### src/rtl/input_request_controller.sv
// Input-instruction responder: stalls the core until the operator confirms the switches,
// then captures the switch bank and releases the CPU for exactly one clock.
module input_request_controller #(
   parameter int SW_WIDTH        = 16,
   parameter int DEBOUNCE_CYCLES = 16
) (
   input  logic                clock,
   input  logic                n_reset,
   input  logic                in_req,
   input  logic                confirm_btn,
   input  logic [SW_WIDTH-1:0] switches,
   output logic [SW_WIDTH-1:0] in_data,
   output logic                in_valid,
   output logic                stall,
   output logic                waiting
);

   localparam int CNT_W = $clog2(DEBOUNCE_CYCLES);

   typedef enum logic [2:0] {
      IDLE,
      WAIT_RELEASE,
      WAIT_PRESS,
      CAPTURE,
      DONE
   } state_t;

   state_t state, state_next;

   logic                btn_meta, btn_sync;
   logic [SW_WIDTH-1:0] sw_meta, sw_sync;
   logic [CNT_W-1:0]    db_cnt;
   logic                btn_db, btn_db_d;
   logic                btn_rise;

   always_ff @(posedge clock or negedge n_reset) begin
      if (!n_reset) begin
         btn_meta <= 1'b0;
         btn_sync <= 1'b0;
         sw_meta  <= '0;
         sw_sync  <= '0;
      end else begin
         btn_meta <= confirm_btn;
         btn_sync <= btn_meta;
         sw_meta  <= switches;
         sw_sync  <= sw_meta;
      end
   end

   // The debounced level flips only after the synced button has differed
   // from it for DEBOUNCE_CYCLES consecutive clocks.
   always_ff @(posedge clock or negedge n_reset) begin
      if (!n_reset) begin
         db_cnt   <= '0;
         btn_db   <= 1'b0;
         btn_db_d <= 1'b0;
      end else begin
         btn_db_d <= btn_db;
         if (btn_sync == btn_db) begin
            db_cnt <= '0;
         end else if (db_cnt == CNT_W'(DEBOUNCE_CYCLES - 1)) begin
            btn_db <= btn_sync;
            db_cnt <= '0;
         end else begin
            db_cnt <= db_cnt + CNT_W'(1);
         end
      end
   end

   assign btn_rise = btn_db & ~btn_db_d;

   always_comb begin
      state_next = state;
      case (state)
         IDLE: begin
            if (in_req) state_next = btn_db ? WAIT_RELEASE : WAIT_PRESS;
         end
         WAIT_RELEASE: begin
            if (!in_req)      state_next = IDLE;
            else if (!btn_db) state_next = WAIT_PRESS;
         end
         WAIT_PRESS: begin
            if (!in_req)       state_next = IDLE;
            else if (btn_rise) state_next = CAPTURE;
         end
         CAPTURE: state_next = DONE;
         DONE:    state_next = IDLE;
         default: state_next = IDLE;
      endcase
   end

   // Outputs are registered from the next state so they line up with the state itself.
   always_ff @(posedge clock or negedge n_reset) begin
      if (!n_reset) begin
         state    <= IDLE;
         in_data  <= '0;
         in_valid <= 1'b0;
         waiting  <= 1'b0;
      end else begin
         state    <= state_next;
         in_valid <= (state_next == CAPTURE);
         waiting  <= (state_next == WAIT_RELEASE) || (state_next == WAIT_PRESS);
         if (state_next == CAPTURE) in_data <= sw_sync;
      end
   end

   assign stall = in_req && (state != DONE);

endmodule

### config.mk
export PLATFORM = asap7
export DESIGN_NAME = input_request_controller
export DESIGN_NICKNAME = d
export VERILOG_FILES = /design/src/rtl/input_request_controller.sv
export SDC_FILE = /design/constraint.sdc
export NUM_CORES = 1
export LEC_CHECK = 0
export BUFFER_PORTS_ARGS = -buffer_cell BUFx2_ASAP7_75t_R
export CAP_MARGIN = 20
export CORE_MARGIN = 1
export CORE_UTILIZATION = 30
export CORNER = WC
export DETAILED_ROUTE_END_ITERATION = 8
export PLACE_DENSITY = 0.53
export SETUP_SLACK_MARGIN = 10.0
export SLEW_MARGIN = 20
export SYNTH_ARGS = -nofsm -noshare
export SYNTH_HDL_FRONTEND = slang
export SYNTH_SLANG_ARGS = --single-unit
### constraint.sdc
# times in ps, capacitances in fF
create_clock -name clock -period 1010 [get_ports clock]
set_clock_uncertainty 20 [all_clocks]
set_input_delay 0 -clock clock [delete_from_list [all_inputs] [get_ports clock]]
set_output_delay 0 -clock clock [all_outputs]
set_load 10 [all_outputs]
Word level (Yosys, flattened, before mapping)

Cells that the tools add are included.

Register bits: 61
Input port bits: 20
Output and inout bits: 19
Word-level logic and storage cells: 37

Add/subtract/negate cells: 1
Equal/unequal tests: 9
Muxes and demuxes: 9
Bitwise logic cells: 3
Reductions and logical operators: 4

Operators with widths:

| operator              | count |
|---|---|
| $mux W3               | 5 |
| $eq A3 B2 Y1 const B  | 4 |
| $pmux W3 S4           | 1 |
| $mux W4               | 2 |
| $eq A3 B1 Y1 const B  | 2 |
| $add A4 B1 Y4 const B | 1 |
| $eq A4 B4 Y1 const B  | 1 |
| $logic_not A3 Y1      | 1 |
| $ne A3 B3 Y1 const B  | 1 |
| $mux W2               | 1 |
| $not A1 Y1            | 2 |
| $reduce_and A2 Y1     | 1 |
| $and A1 B1 Y1         | 1 |
| $eq A1 B1 Y1          | 1 |
| $logic_and A1 B1 Y1   | 1 |
| $logic_or A1 B1 Y1    | 1 |

Logic depth before layout (Yosys ltp)

Gate-level depths: netlist of the first run.

Depth after elaboration: 7
Gate-level depth with buffers: 5
Gate-level depth less buffers: 4

Worst setup path after synthesis of the first run

Ideal clock, no wire load.

Kind: register to register
Start point: register state[1]
End point: register in_data[0]
Library setup time: 35.5 ps
Arrival time: 296.5 ps
Data required time: 954.5 ps
Setup slack: 658.0 ps
Stages on the path, launching flop included: 5
Path buffers: 1
Period minus slack after synthesis: 352.0 ps
Path through: DFFASRHQNx1 -> INVx1 -> AND5x2 -> BUFx4f -> OA21x2

Word-level cells in the longest chain between the ends: 4
Elaborated cells on any way between the ends: 11
Classes of those cells: eq/ne: 4; mux: 6; reduce/logical: 1

RTL lines:

| item                              | line   | RTL |
|---|---|---|
| start: declaration                | 28     | `state_t state, state_next;` |
| start signal: assignment          | 100    | `state <= state_next;` |
| $mux W3, on equally long branches | 84, 80 |  |
| $mux W3, on equally long branches | 83, 79 |  |
| $pmux W3 S4 (*)                   | 74     | `case (state)` |
| $eq A3 B2 Y1 (*)                  | 103    | `if (state_next == CAPTURE) in_data <= sw_sync;` |
| end signal: assignment            | 103    |  |
| end: declaration                  | 12     | `output logic [SW_WIDTH-1:0] in_data,` |

Mark *: on every way between the ends. The rest lies on a longest branch, timed or not.
A chain may end at the register's enable or synchronous reset.

Final worst setup path of the first run

Start point: register state[1]
End point: register in_data[4]

Same word-level chain as after synthesis.

==> results of run 1 <==
[worst max path at each step]
stage	start	to
floorplan	state[1]	in_data[0]
global placement	state[1]	state[0]
detailed placement	state[1]	state[0]
CTS	state[1]	in_data[4]
global route	state[1]	in_data[4]
finish	state[1]	in_data[4]
[per-stage QoR]
step	area [µm²]	setup WS (ps)
after detailed placement	38.2	585
after CTS	46.4	579
after global placement	38.2	594
after floorplan	33.5	658
after global routing	46.9	558
final	46.9	573
[registers in the layout, indices dropped and copies added, names as in the netlist]
| register | flops |
|---|---|
| sw_meta | 16 |
| btn_db | 1 |
| db_cnt | 4 |
| in_data | 16 |
| in_valid | 1 |
| btn_meta | 1 |
| sw_sync | 16 |
| waiting | 1 |
| btn_sync | 1 |
| state | 3 |
| btn_db_d | 1 |
[layout make-up]
cell class                 instances  area (µm²)
timing repair buffer             138        10.1
inverter                          39        1.72
clock inverter                     4       0.335
fill                             516        53.9
tap                               74        2.16
sequential                        61        23.1
tie                               61        2.67
multi-input combinational         56        5.63
clock buffer                      12        1.24
[power breakdown]
part | switching (W) | internal (W) | total [W]
Sequential | 0.000000944 | 0.0000408 | 0.0000419
Clock | 0.0000209 | 0.0000177 | 0.0000385
Combinational | 0.00000565 | 0.00000592 | 0.0000118
Total | 0.0000275 | 0.0000644 | 0.0000923
[routing by layer]
layer	vias up	track usage	wire, µm
M7	-	0	0
M2	1105	0.0811	168
M1	821	-	-
M6	0	0	0
M4	33	0.0245	41
M3	79	0.0908	254
M5	0	0.0283	30
[worst register-to-register path: stages, from the launching register on]
cell	delay (ps)
DFFASRHQNx1	114
INVx1	44
AND5x2	152
OA21x2	79
[repair_timing]
item / CTS / global route
hold buffers: 92 / 7
resized for setup: 0 / 0
hold endpoints to repair: 48 / 7
[cell families after synthesis]
| group | Yosys count | synth area share |
|---|---|---|
| simple gates | 33 | 0.102 |
| xor+xnor | 2 | 0.0104 |
| buf+inv | 42 | 0.0688 |
| compound gates | 21 | 0.0698 |
| flops | 61 | 0.748 |
| other cells | 1 | 0.00141 |
[layout by cell type, fill, tap and decap left out, drive strengths merged]
master	count
AND5	1
AND2	6
INV	43
OA21	18
AOI21	1
NAND2	18
AO21	1
AND3	4
OAI21	1
BUF	150
TIEHI	61
OR3	2
OR2	2
XOR2	2
DFFASRHQN	61
==> results.txt, run 1 <==
----------------------------------------------------
[Status]
  Run status ... finished, final reports clean

[Setup path]
  Crit path launch type ... flip-flop
  Critical path buffer and inverter count ... 1
  Setup slack of the worst register-to-register path ... about 570 ps
  Endpoint of the lowest-slack register-to-register path ... in_data[4]
  Cell class contributing the biggest share of worst-path delay ... simple AND/OR/NAND/NOR gates
  Worst r2r src ... state[1]
  Element type at the critical path end ... flip-flop
  Crit-path max cell delay ... 152 ps
  Total number of cells along the worst setup path ... 3
  Cell chain of the critical path ... INVx1 -> AND5x2 -> OA21x2
  Cell count of the worst reg-to-reg path ... 3
  Slowest cell on the critical path ... AND5x2
  Data required, critical path ... approximately 1100 ps
  Critical path arrival ... about 480 ps
  Worst setup path class ... flip-flop to flip-flop
  Biggest fanout along the worst timing path ... 34

[Floorplan]
  Placeable Area ... a little over 100 µm²
  Area of the die ... around 150 µm²
  Horizontal extent of the die ... roughly 12 µm
  Die extent in y ... between 10 and 15 µm
  Count of boundary I/O pins ... 39
  Site Rows ... 37
  Initial cell density of the core ... 0.307

[Final layout]
  Final Instance Count excl. Fillers ... between 400 and 500
  Number of nets in the layout ... 386
  Share of post-route cells with drive strength above 1 ... 0.496
  Signed area change from the synthesized netlist to the final layout ... 51.8%
  Antenna cell count ... 0
  Finished Core Util ... 0.465

[STA]
  Least-Margin Pin Slew ... approximately 230 ps
  Ratio of final minimum period to clock period ... 0.433
  Min Hold Slack ... 1.74 ps
  Final worst path period need ... ~440 ps
  Count of final max-slew check failures ... 0
  Upper clock frequency limit ... 2290 MHz
  Remaining max-slew budget at the tightest pin ... 0.295
  Final count of hold timing violations ... 0
  Setup-violating endpoint count in the final report ... 0
  RSZ-0062 raised after global routing ... no
  Final TNS setup ... 0 ps

[Power and ir drop]
  Leakage ... approximately 430 nW
  PD cells ... about 2000 nW/µm²
  VDD IR-drop max ... 0.000616 V
  Sum of internal, switching and leakage power ... between 0.00009 and 0.0001 W

[Placement]
  Port-buffer cells ... 38
  Cell Count Post-Placement ... 330
  Final GP Congestion ... 0.510
  Dpl hpwl ... just under 300 µm

[Logic synthesis]
  Mean post-synth cell area ... just under 0.2 µm²
  Synthesized netlist cell count ... between 150 and 200
  Top cells by area in the synthesized netlist ... DFFASRHQNx1 75%, OA21x2 5.9%, INVx1 5.4%
  Syn Std Cell Area ... around 31 µm²
  Proportion of synthesized chip area in sequential cells ... 0.748
  Number of unique standard cell types used by synthesis ... 18
  Cell taking the most area after synthesis ... DFFASRHQNx1
  Synth Register Bits ... 61
  Ys flop type ... DFFASRHQNx1
  Portion of synthesized cell area occupied by the leading cell type ... 0.748
  Top-count cell post-synth ... DFFASRHQNx1
  Commonest cells post-synth ... 61 x DFFASRHQNx1, 38 x INVx1, 18 x NAND2x1, 18 x OA21x2, 5 x AND2x2
  Yosys Warn Count ... 1
  Proportion of register bits with asynchronous set or reset after synthesis ... 1.00

[Clock network]
  Number of post-CTS setup repair buffers ... 0
  Num Clock Sinks ... 61
  Maximum level of the CTS H-tree ... 3
  Clock root buffer ... BUFx2
  CTS tree ... done
  Clock latency at the later pin of the worst-skew pair ... 95 ps
  Number of buffers inserted during clock tree synthesis ... 9
  Clock buffer depth ... 2
  Clock transition at path regs ... around 50 ps

[Route]
  Drt via density ... 4.58
  Total Routed Length ... just under 500 µm
  Via count ... roughly 2,000
  Iteration-0 DRC count of the detailed router ... 55
  Number of iterations in the first detailed-routing pass ... 3
  Drt wl/cell ... 1.11 µm
  Residual antenna-violating net count after detailed routing ... 0
  Remaining routing DRC violations ... 0

[Global routing]
  Pin count of the biggest net entering global routing ... 35
  Number of global-route vias before repair ... ~2,000
  GRT Total Usage ... 0.0453
  First-pass GRT wire length ... ~830 µm
  Total congestion overflow ... 0

[Min path]
  Worst hold-check path type ... input pin to async pin

[Run]
  Number of max-cap violations ... 0

----------------------------------------------------
Note: power is estimated with default switching activity, not from simulation.
==> run 2: changes to the inputs <==
==> constraint.sdc (replaced) <==
# times in ps, capacitances in fF
create_clock -name clock -period 420 [get_ports clock]
set_clock_uncertainty 20 [all_clocks]
set_input_delay 0 -clock clock [delete_from_list [all_inputs] [get_ports clock]]
set_output_delay 0 -clock clock [all_outputs]
set_load 10 [all_outputs]
==> results.txt, run 2 (synthesis gave the netlist of run 1 again) <==
----------------------------------------------------
[Route]
  Number of iterations in the first detailed-routing pass ... 3 (unchanged)
  Drt wl/cell ... 1.14 µm (+2.7%)
  Iteration-0 DRC count of the detailed router ... 41 (-25%)
  Sum of routed wire segments on M2 ... 185 µm (+10%)
  Remaining routing DRC violations ... 0 (unchanged)
  Via count ... 2,027 (-0.54%)
  Drt via density ... 4.49 (-1.9%)
  Residual antenna-violating net count after detailed routing ... 0 (unchanged)
  Routed wl M4 ... 36 µm (-12%)
  M3 wire length ... 256 µm (+0.79%)
  Total Routed Length ... 514 µm (+4.0%)

[Setup path]
  Crit path launch type ... flip-flop
  Worst setup path class ... flip-flop to output port
  Element type at the critical path end ... output port
  Critical path arrival ... 369 ps (-115 ps)
  Data required, critical path ... 400 ps (-656 ps)
  Biggest fanout along the worst timing path ... 4 (-88%)

[Floorplan]
  Placeable Area ... 101 µm² (unchanged)
  Site Rows ... 37 (unchanged)
  Area of the die ... 148 µm² (unchanged)
  Count of boundary I/O pins ... 39 (unchanged)
  Die extent in y ... 12.2 µm (unchanged)
  Initial cell density of the core ... 0.307 (unchanged)
  Horizontal extent of the die ... 12.2 µm (unchanged)

[Power and ir drop]
  VDD IR-drop max ... 0.00141 V (+130%)
  PD cells ... 4490 nW/µm² (+130%)
  Leakage ... 449 nW (+3.9%)

[Final layout]
  Leading cell types in the layout, fill and taps excluded ... 150 x BUFx2, 61 x DFFASRHQNx1, 61 x TIEHIx1
  Commonest non-fill, non-tap cell in the layout ... BUFx2
  Finished Core Util ... 0.471 (+0.00535)
  Biggest registers after layout ... in_data x16, sw_meta x16, sw_sync x16
  Number of nets in the layout ... 392 (+1.6%)
  Share of post-route cells with drive strength above 1 ... 0.507 (+0.0107)
  Signed area change from the synthesized netlist to the final layout ... 53.6%
  Antenna cell count ... 0 (unchanged)
  Final Instance Count excl. Fillers ... 451 (+1.3%)

[Clock network]
  Clock buffer depth ... 2 (unchanged)
  Number of buffers inserted during clock tree synthesis ... 9 (unchanged)
  Maximum level of the CTS H-tree ... 3 (unchanged)
  Clock latency at the later pin of the worst-skew pair ... 94 ps (about the same)
  CTS tree ... done
  Num Clock Sinks ... 61 (unchanged)
  Clock root buffer ... BUFx2
  Clock transition at path regs ... 49 ps (-2 ps)

[STA]
  Final TNS setup ... 0 ps (unchanged)
  Remaining max-slew budget at the tightest pin ... 0.690 (+0.395)
  Ratio of final minimum period to clock period ... 0.926
  Count of final max-slew check failures ... 0 (unchanged)
  RSZ-0062 raised after global routing ... no
  Final count of hold timing violations ... 0 (unchanged)
  Least-Margin Pin Slew ... 99.3 ps (-126 ps)
  Setup-violating endpoint count in the final report ... 0 (unchanged)
  Final worst path period need ... between 300 and 400 ps
  Upper clock frequency limit ... roughly 2600 MHz

[Min path]
  Worst hold-check path type ... input pin to flip-flop

[Global routing]
  Pin count of the biggest net entering global routing ... 39 (+11%)
  M4 Track Usage GR ... 0.0239 (-0.000537)
  Busiest metal layer after global routing ... M3
  GRT Total Usage ... 0.0481 (+0.00276)
  Total congestion overflow ... 0 (unchanged)
  Grt M2 use ... 0.0849 (+0.00386)
  GR M3 Demand/Resource ... 0.0970 (+0.00618)
  First-pass GRT wire length ... 880 µm (+6.2%)
  Number of global-route vias before repair ... 2,076 (+3.4%)

[Placement]
  Final GP Congestion ... 0.535 (+4.8%)
  Port-buffer cells ... 38 (unchanged)
  Dpl hpwl ... 300 µm (+3.9%)
  Cell Count Post-Placement ... 332 (+0.61%)

[Status]
  Run status ... finished, final reports clean

[Run]
  Number of max-cap violations ... 0 (unchanged)

----------------------------------------------------
-- run 2: final cells by class --
| cell class | count | area (µm²) |
|---|---|---|
| clock buffers | 13 | 1.18 |
| clock inverters | 3 | 0.219 |
| fillers | 527 | 53.4 |
| inverters | 39 | 1.74 |
| multi-input cells | 56 | 5.63 |
| flip-flops and latches | 61 | 23.1 |
| well taps | 74 | 2.16 |
| tie cells | 61 | 2.67 |
| repair buffers | 144 | 10.8 |
-- run 2: metal layers --
metal  vias to the layer above  share of wire
M1                         833              -
M2                        1085           0.36
M5                           0          0.068
M6                           0              0
M3                          72           0.50
M4                          37          0.070
M7                           -              0
-- run 2: report_power, final --
group	internal, W	total [W]	switching [W]
Sequential	0.0000982	0.000101	0.00000229
Combinational	0.0000149	0.0000289	0.0000137
Clock	0.0000367	0.0000835	0.0000468
Total	0.000150	0.000213	0.0000628
-- run 2: metrics by stage --
| step | setup WS [ps] | area (µm²) | hold WS, ps | power [W] |
|---|---|---|---|---|
| floorplan | 68.0 | 33.5 | -48.2 | 0.000113 |
| global placement | 56.9 | 38.5 | -13.3 | 0.000120 |
| detailed placement | 52.4 | 38.5 | -13.1 | 0.000120 |
| CTS | 21.7 | 46.9 | 2.69 | 0.000214 |
| global route | 12.4 | 47.5 | 0.127 | 0.000222 |
| finish | 31.1 | 47.5 | 10.8 | 0.000213 |
-- run 2: worst max-delay path, stage by stage (launching register included) --
cell         delay, ps
DFFASRHQNx1        113
INVx2               28
OR3x1               48
AND2x2              31
BUFx2               53
-- run 2: worst paths after layout --
kind	start	end	slack [ps]	cells past startpoint
worst max-delay path	state[1]	stall	31	4
max in group asynchronous	n_reset	in_valid	269	8
min in group asynchronous	n_reset	in_data[15]	18	7
worst max register to register	state[1]	in_data[7]	47	4
worst min-delay path	switches[7]	sw_meta[7]	11	6
worst min register to register	sw_meta[10]	sw_sync[10]	38	1
-- run 2: repair_timing --
action                                  in CTS  in global routing
endpoints found under the hold margin       61                  6
endpoints found under the setup margin       0                  1
setup buffers                                0                  2
hold buffers                                95                  6
==> run 3: changes to the inputs <==
--- a/config.mk
+++ b/config.mk
@@ -7,11 +7,13 @@
 export LEC_CHECK = 0
 export BUFFER_PORTS_ARGS = -buffer_cell BUFx2_ASAP7_75t_R
 export CAP_MARGIN = 20
+export CELL_PAD_IN_SITES_DETAIL_PLACEMENT = 1
+export CELL_PAD_IN_SITES_GLOBAL_PLACEMENT = 1
 export CORE_MARGIN = 1
 export CORE_UTILIZATION = 30
 export CORNER = WC
 export DETAILED_ROUTE_END_ITERATION = 8
-export PLACE_DENSITY = 0.53
+export PLACE_DENSITY = 0.59
 export SETUP_SLACK_MARGIN = 10.0
 export SLEW_MARGIN = 20
 export SYNTH_ARGS = -nofsm -noshare
==> results.txt, run 3 (synthesis gave the netlist of run 1 again) <==
----------------------------------------------------
[Status]
  Run status ... finished, final reports clean

[Final layout]
  Area occupied by multi-input gates ... 5.63 µm² (unchanged)
  Biggest registers after layout ... in_data x16, sw_meta x16, sw_sync x16
  Share of post-route cells with drive strength above 1 ... 0.493 (-0.0134)
  Number of nets in the layout ... 384 (-2.0%)
  Final Instance Count excl. Fillers ... 443 (-1.8%)
  Commonest non-fill, non-tap cell in the layout ... BUFx2
  Post-route design area ... 47.2 µm² (-0.71%)
  Signed area change from the synthesized netlist to the final layout ... 52.5%
  Area taken by flip-flops and latches ... 23.1 µm² (unchanged)
  # fillers ... 670 (+27%)
  Leading cell types in the layout, fill and taps excluded ... 141 x BUFx2, 61 x DFFASRHQNx1, 61 x TIEHIx1
  Antenna cell count ... 0 (unchanged)

[Floorplan]
  Placeable Area ... 101 µm² (unchanged)
  Die extent in y ... 12.2 µm (unchanged)
  Count of boundary I/O pins ... 39 (unchanged)
  Area of the die ... 148 µm² (unchanged)
  Horizontal extent of the die ... 12.2 µm (unchanged)
  Site Rows ... 37 (unchanged)
  Initial cell density of the core ... 0.307 (unchanged)

[Route]
  Remaining routing DRC violations ... 0 (unchanged)
  Drt wl/cell ... 1.29 µm (+13%)
  Iteration-0 DRC count of the detailed router ... 34 (-17%)
  Total Routed Length ... 570 µm (+11%)
  Drt via density ... 4.65 (+3.5%)
  Residual antenna-violating net count after detailed routing ... 0 (unchanged)
  Number of iterations in the first detailed-routing pass ... 3 (unchanged)
  Via count ... 2,061 (+1.7%)

[Power and ir drop]
  Leakage ... 446 nW (-0.62%)
  Sum of internal, switching and leakage power ... 0.000227 W (+6.5%)
  PD cells ... 4810 nW/µm² (+7.2%)
  VDD IR-drop max ... 0.00160 V (+13%)

[Setup path]
  Worst r2r src ... state[1]
  Worst setup path class ... flip-flop to output port
  Data required, critical path ... 400 ps (about the same)
  Crit path launch type ... flip-flop
  Origin of the worst setup path ... state[0]
  Element type at the critical path end ... output port
  Cell count of the worst reg-to-reg path ... 4 (unchanged)
  Biggest fanout along the worst timing path ... 3 (-1)
  Critical path arrival ... 362 ps (-7 ps)

[STA]
  Min Hold Slack ... 11.7 ps (+0.950 ps)
  Final TNS setup ... 0 ps (unchanged)
  Ratio of final minimum period to clock period ... 0.909 (-0.0170)
  Remaining max-slew budget at the tightest pin ... 0.383 (-0.307)
  RSZ-0062 raised after global routing ... no
  Final worst path period need ... 382 ps (-7.16 ps)
  Count of final max-slew check failures ... 0 (unchanged)
  Setup-violating endpoint count in the final report ... 0 (unchanged)
  Final count of hold timing violations ... 0 (unchanged)
  Upper clock frequency limit ... 2620 MHz (+1.9%)
  Least-Margin Pin Slew ... 197 ps (+98.2 ps)

[Clock network]
  Number of gates resized after cts ... 0
  Num Clock Sinks ... 61 (unchanged)
  Clock buffer depth ... 2 (unchanged)
  CTS tree ... done
  Clock transition at path regs ... 51 ps (+2 ps)
  Clock root buffer ... BUFx2
  Maximum level of the CTS H-tree ... 3 (unchanged)
  Number of buffers inserted during clock tree synthesis ... 9 (unchanged)
  Clock latency at the later pin of the worst-skew pair ... 93 ps (about the same)

[Global routing]
  First-pass GRT wire length ... 994 µm (+13%)
  GRT Total Usage ... 0.0536 (+0.00552)
  Number of global-route vias before repair ... 2,230 (+7.4%)
  Total congestion overflow ... 0 (unchanged)
  Pin count of the biggest net entering global routing ... 33 (-15%)

[Placement]
  Final GP Congestion ... 0.515 (-3.6%)
  Port-buffer cells ... 38 (unchanged)
  Cell Count Post-Placement ... 332 (unchanged)
  Dpl hpwl ... 303 µm (+0.87%)
  Post-Place Cell Area ... 38.5 µm² (about the same)

[Min path]
  Hold path cells ... 6 (unchanged)
  Worst hold-check path type ... input pin to flip-flop
  Hold path startpoint ... switches[13]

[Run]
  Number of max-cap violations ... 0 (unchanged)

----------------------------------------------------
-- run 3: worst max-delay path, stage by stage, from the launching register on --
cell,delay [ps]
DFFASRHQNx1,106
INVx1,35
OR3x1,47
AND2x2,30
BUFx2,53
-- run 3: stage by stage --
step | util | setup WS, ps
finish | 0.467 | 38.3
global route | 0.467 | 16.7
CTS | 0.466 | 25.0
detailed placement | 0.382 | 70.7
global placement | 0.382 | 77.0
floorplan | - | 68.0
-- run 3: worst paths after layout --
path                               endpoint  slack [ps]
max in group asynchronous        sw_meta[0]         292
worst min-delay path            sw_meta[13]          12
min in group asynchronous        sw_meta[7]          22
worst max-delay path                  stall          38
worst max register to register  in_data[15]          67
worst min register to register   sw_sync[0]          43
-- run 3: per-layer routing --
layer,wire [µm],GRT usage,vias to the layer above
M4,36,0.0191,32
M6,0,0,0
M7,0,0,-
M1,-,-,817
M2,205,0.102,1133
M3,289,0.110,79
M5,38,0.0345,0
-- run 3: what timing repair did --
action	in CTS	in global routing
hold buffers	93	1
hold endpoints to repair	82	26
setup buffers	0	1
endpoints found under the setup margin	0	1
-- run 3: power breakdown --
group	switching, W	total (W)	internal, W
Combinational	0.0000140	0.0000283	0.0000141
Clock	0.0000468	0.0000979	0.0000510
Sequential	0.00000224	0.000101	0.0000982
Total	0.0000630	0.000227	0.000163
-- run 3: cell type report --
type / instances / share of cell area
Multi-Input combinational cell: 56 / 0.119
Clock buffer: 14 / 0.0331
Inverter: 39 / 0.0365
Tie cell: 61 / 0.0566
Sequential cell: 61 / 0.490
Tap cell: 74 / 0.0458
Timing Repair Buffer: 136 / 0.215
Clock inverter: 2 / 0.00309
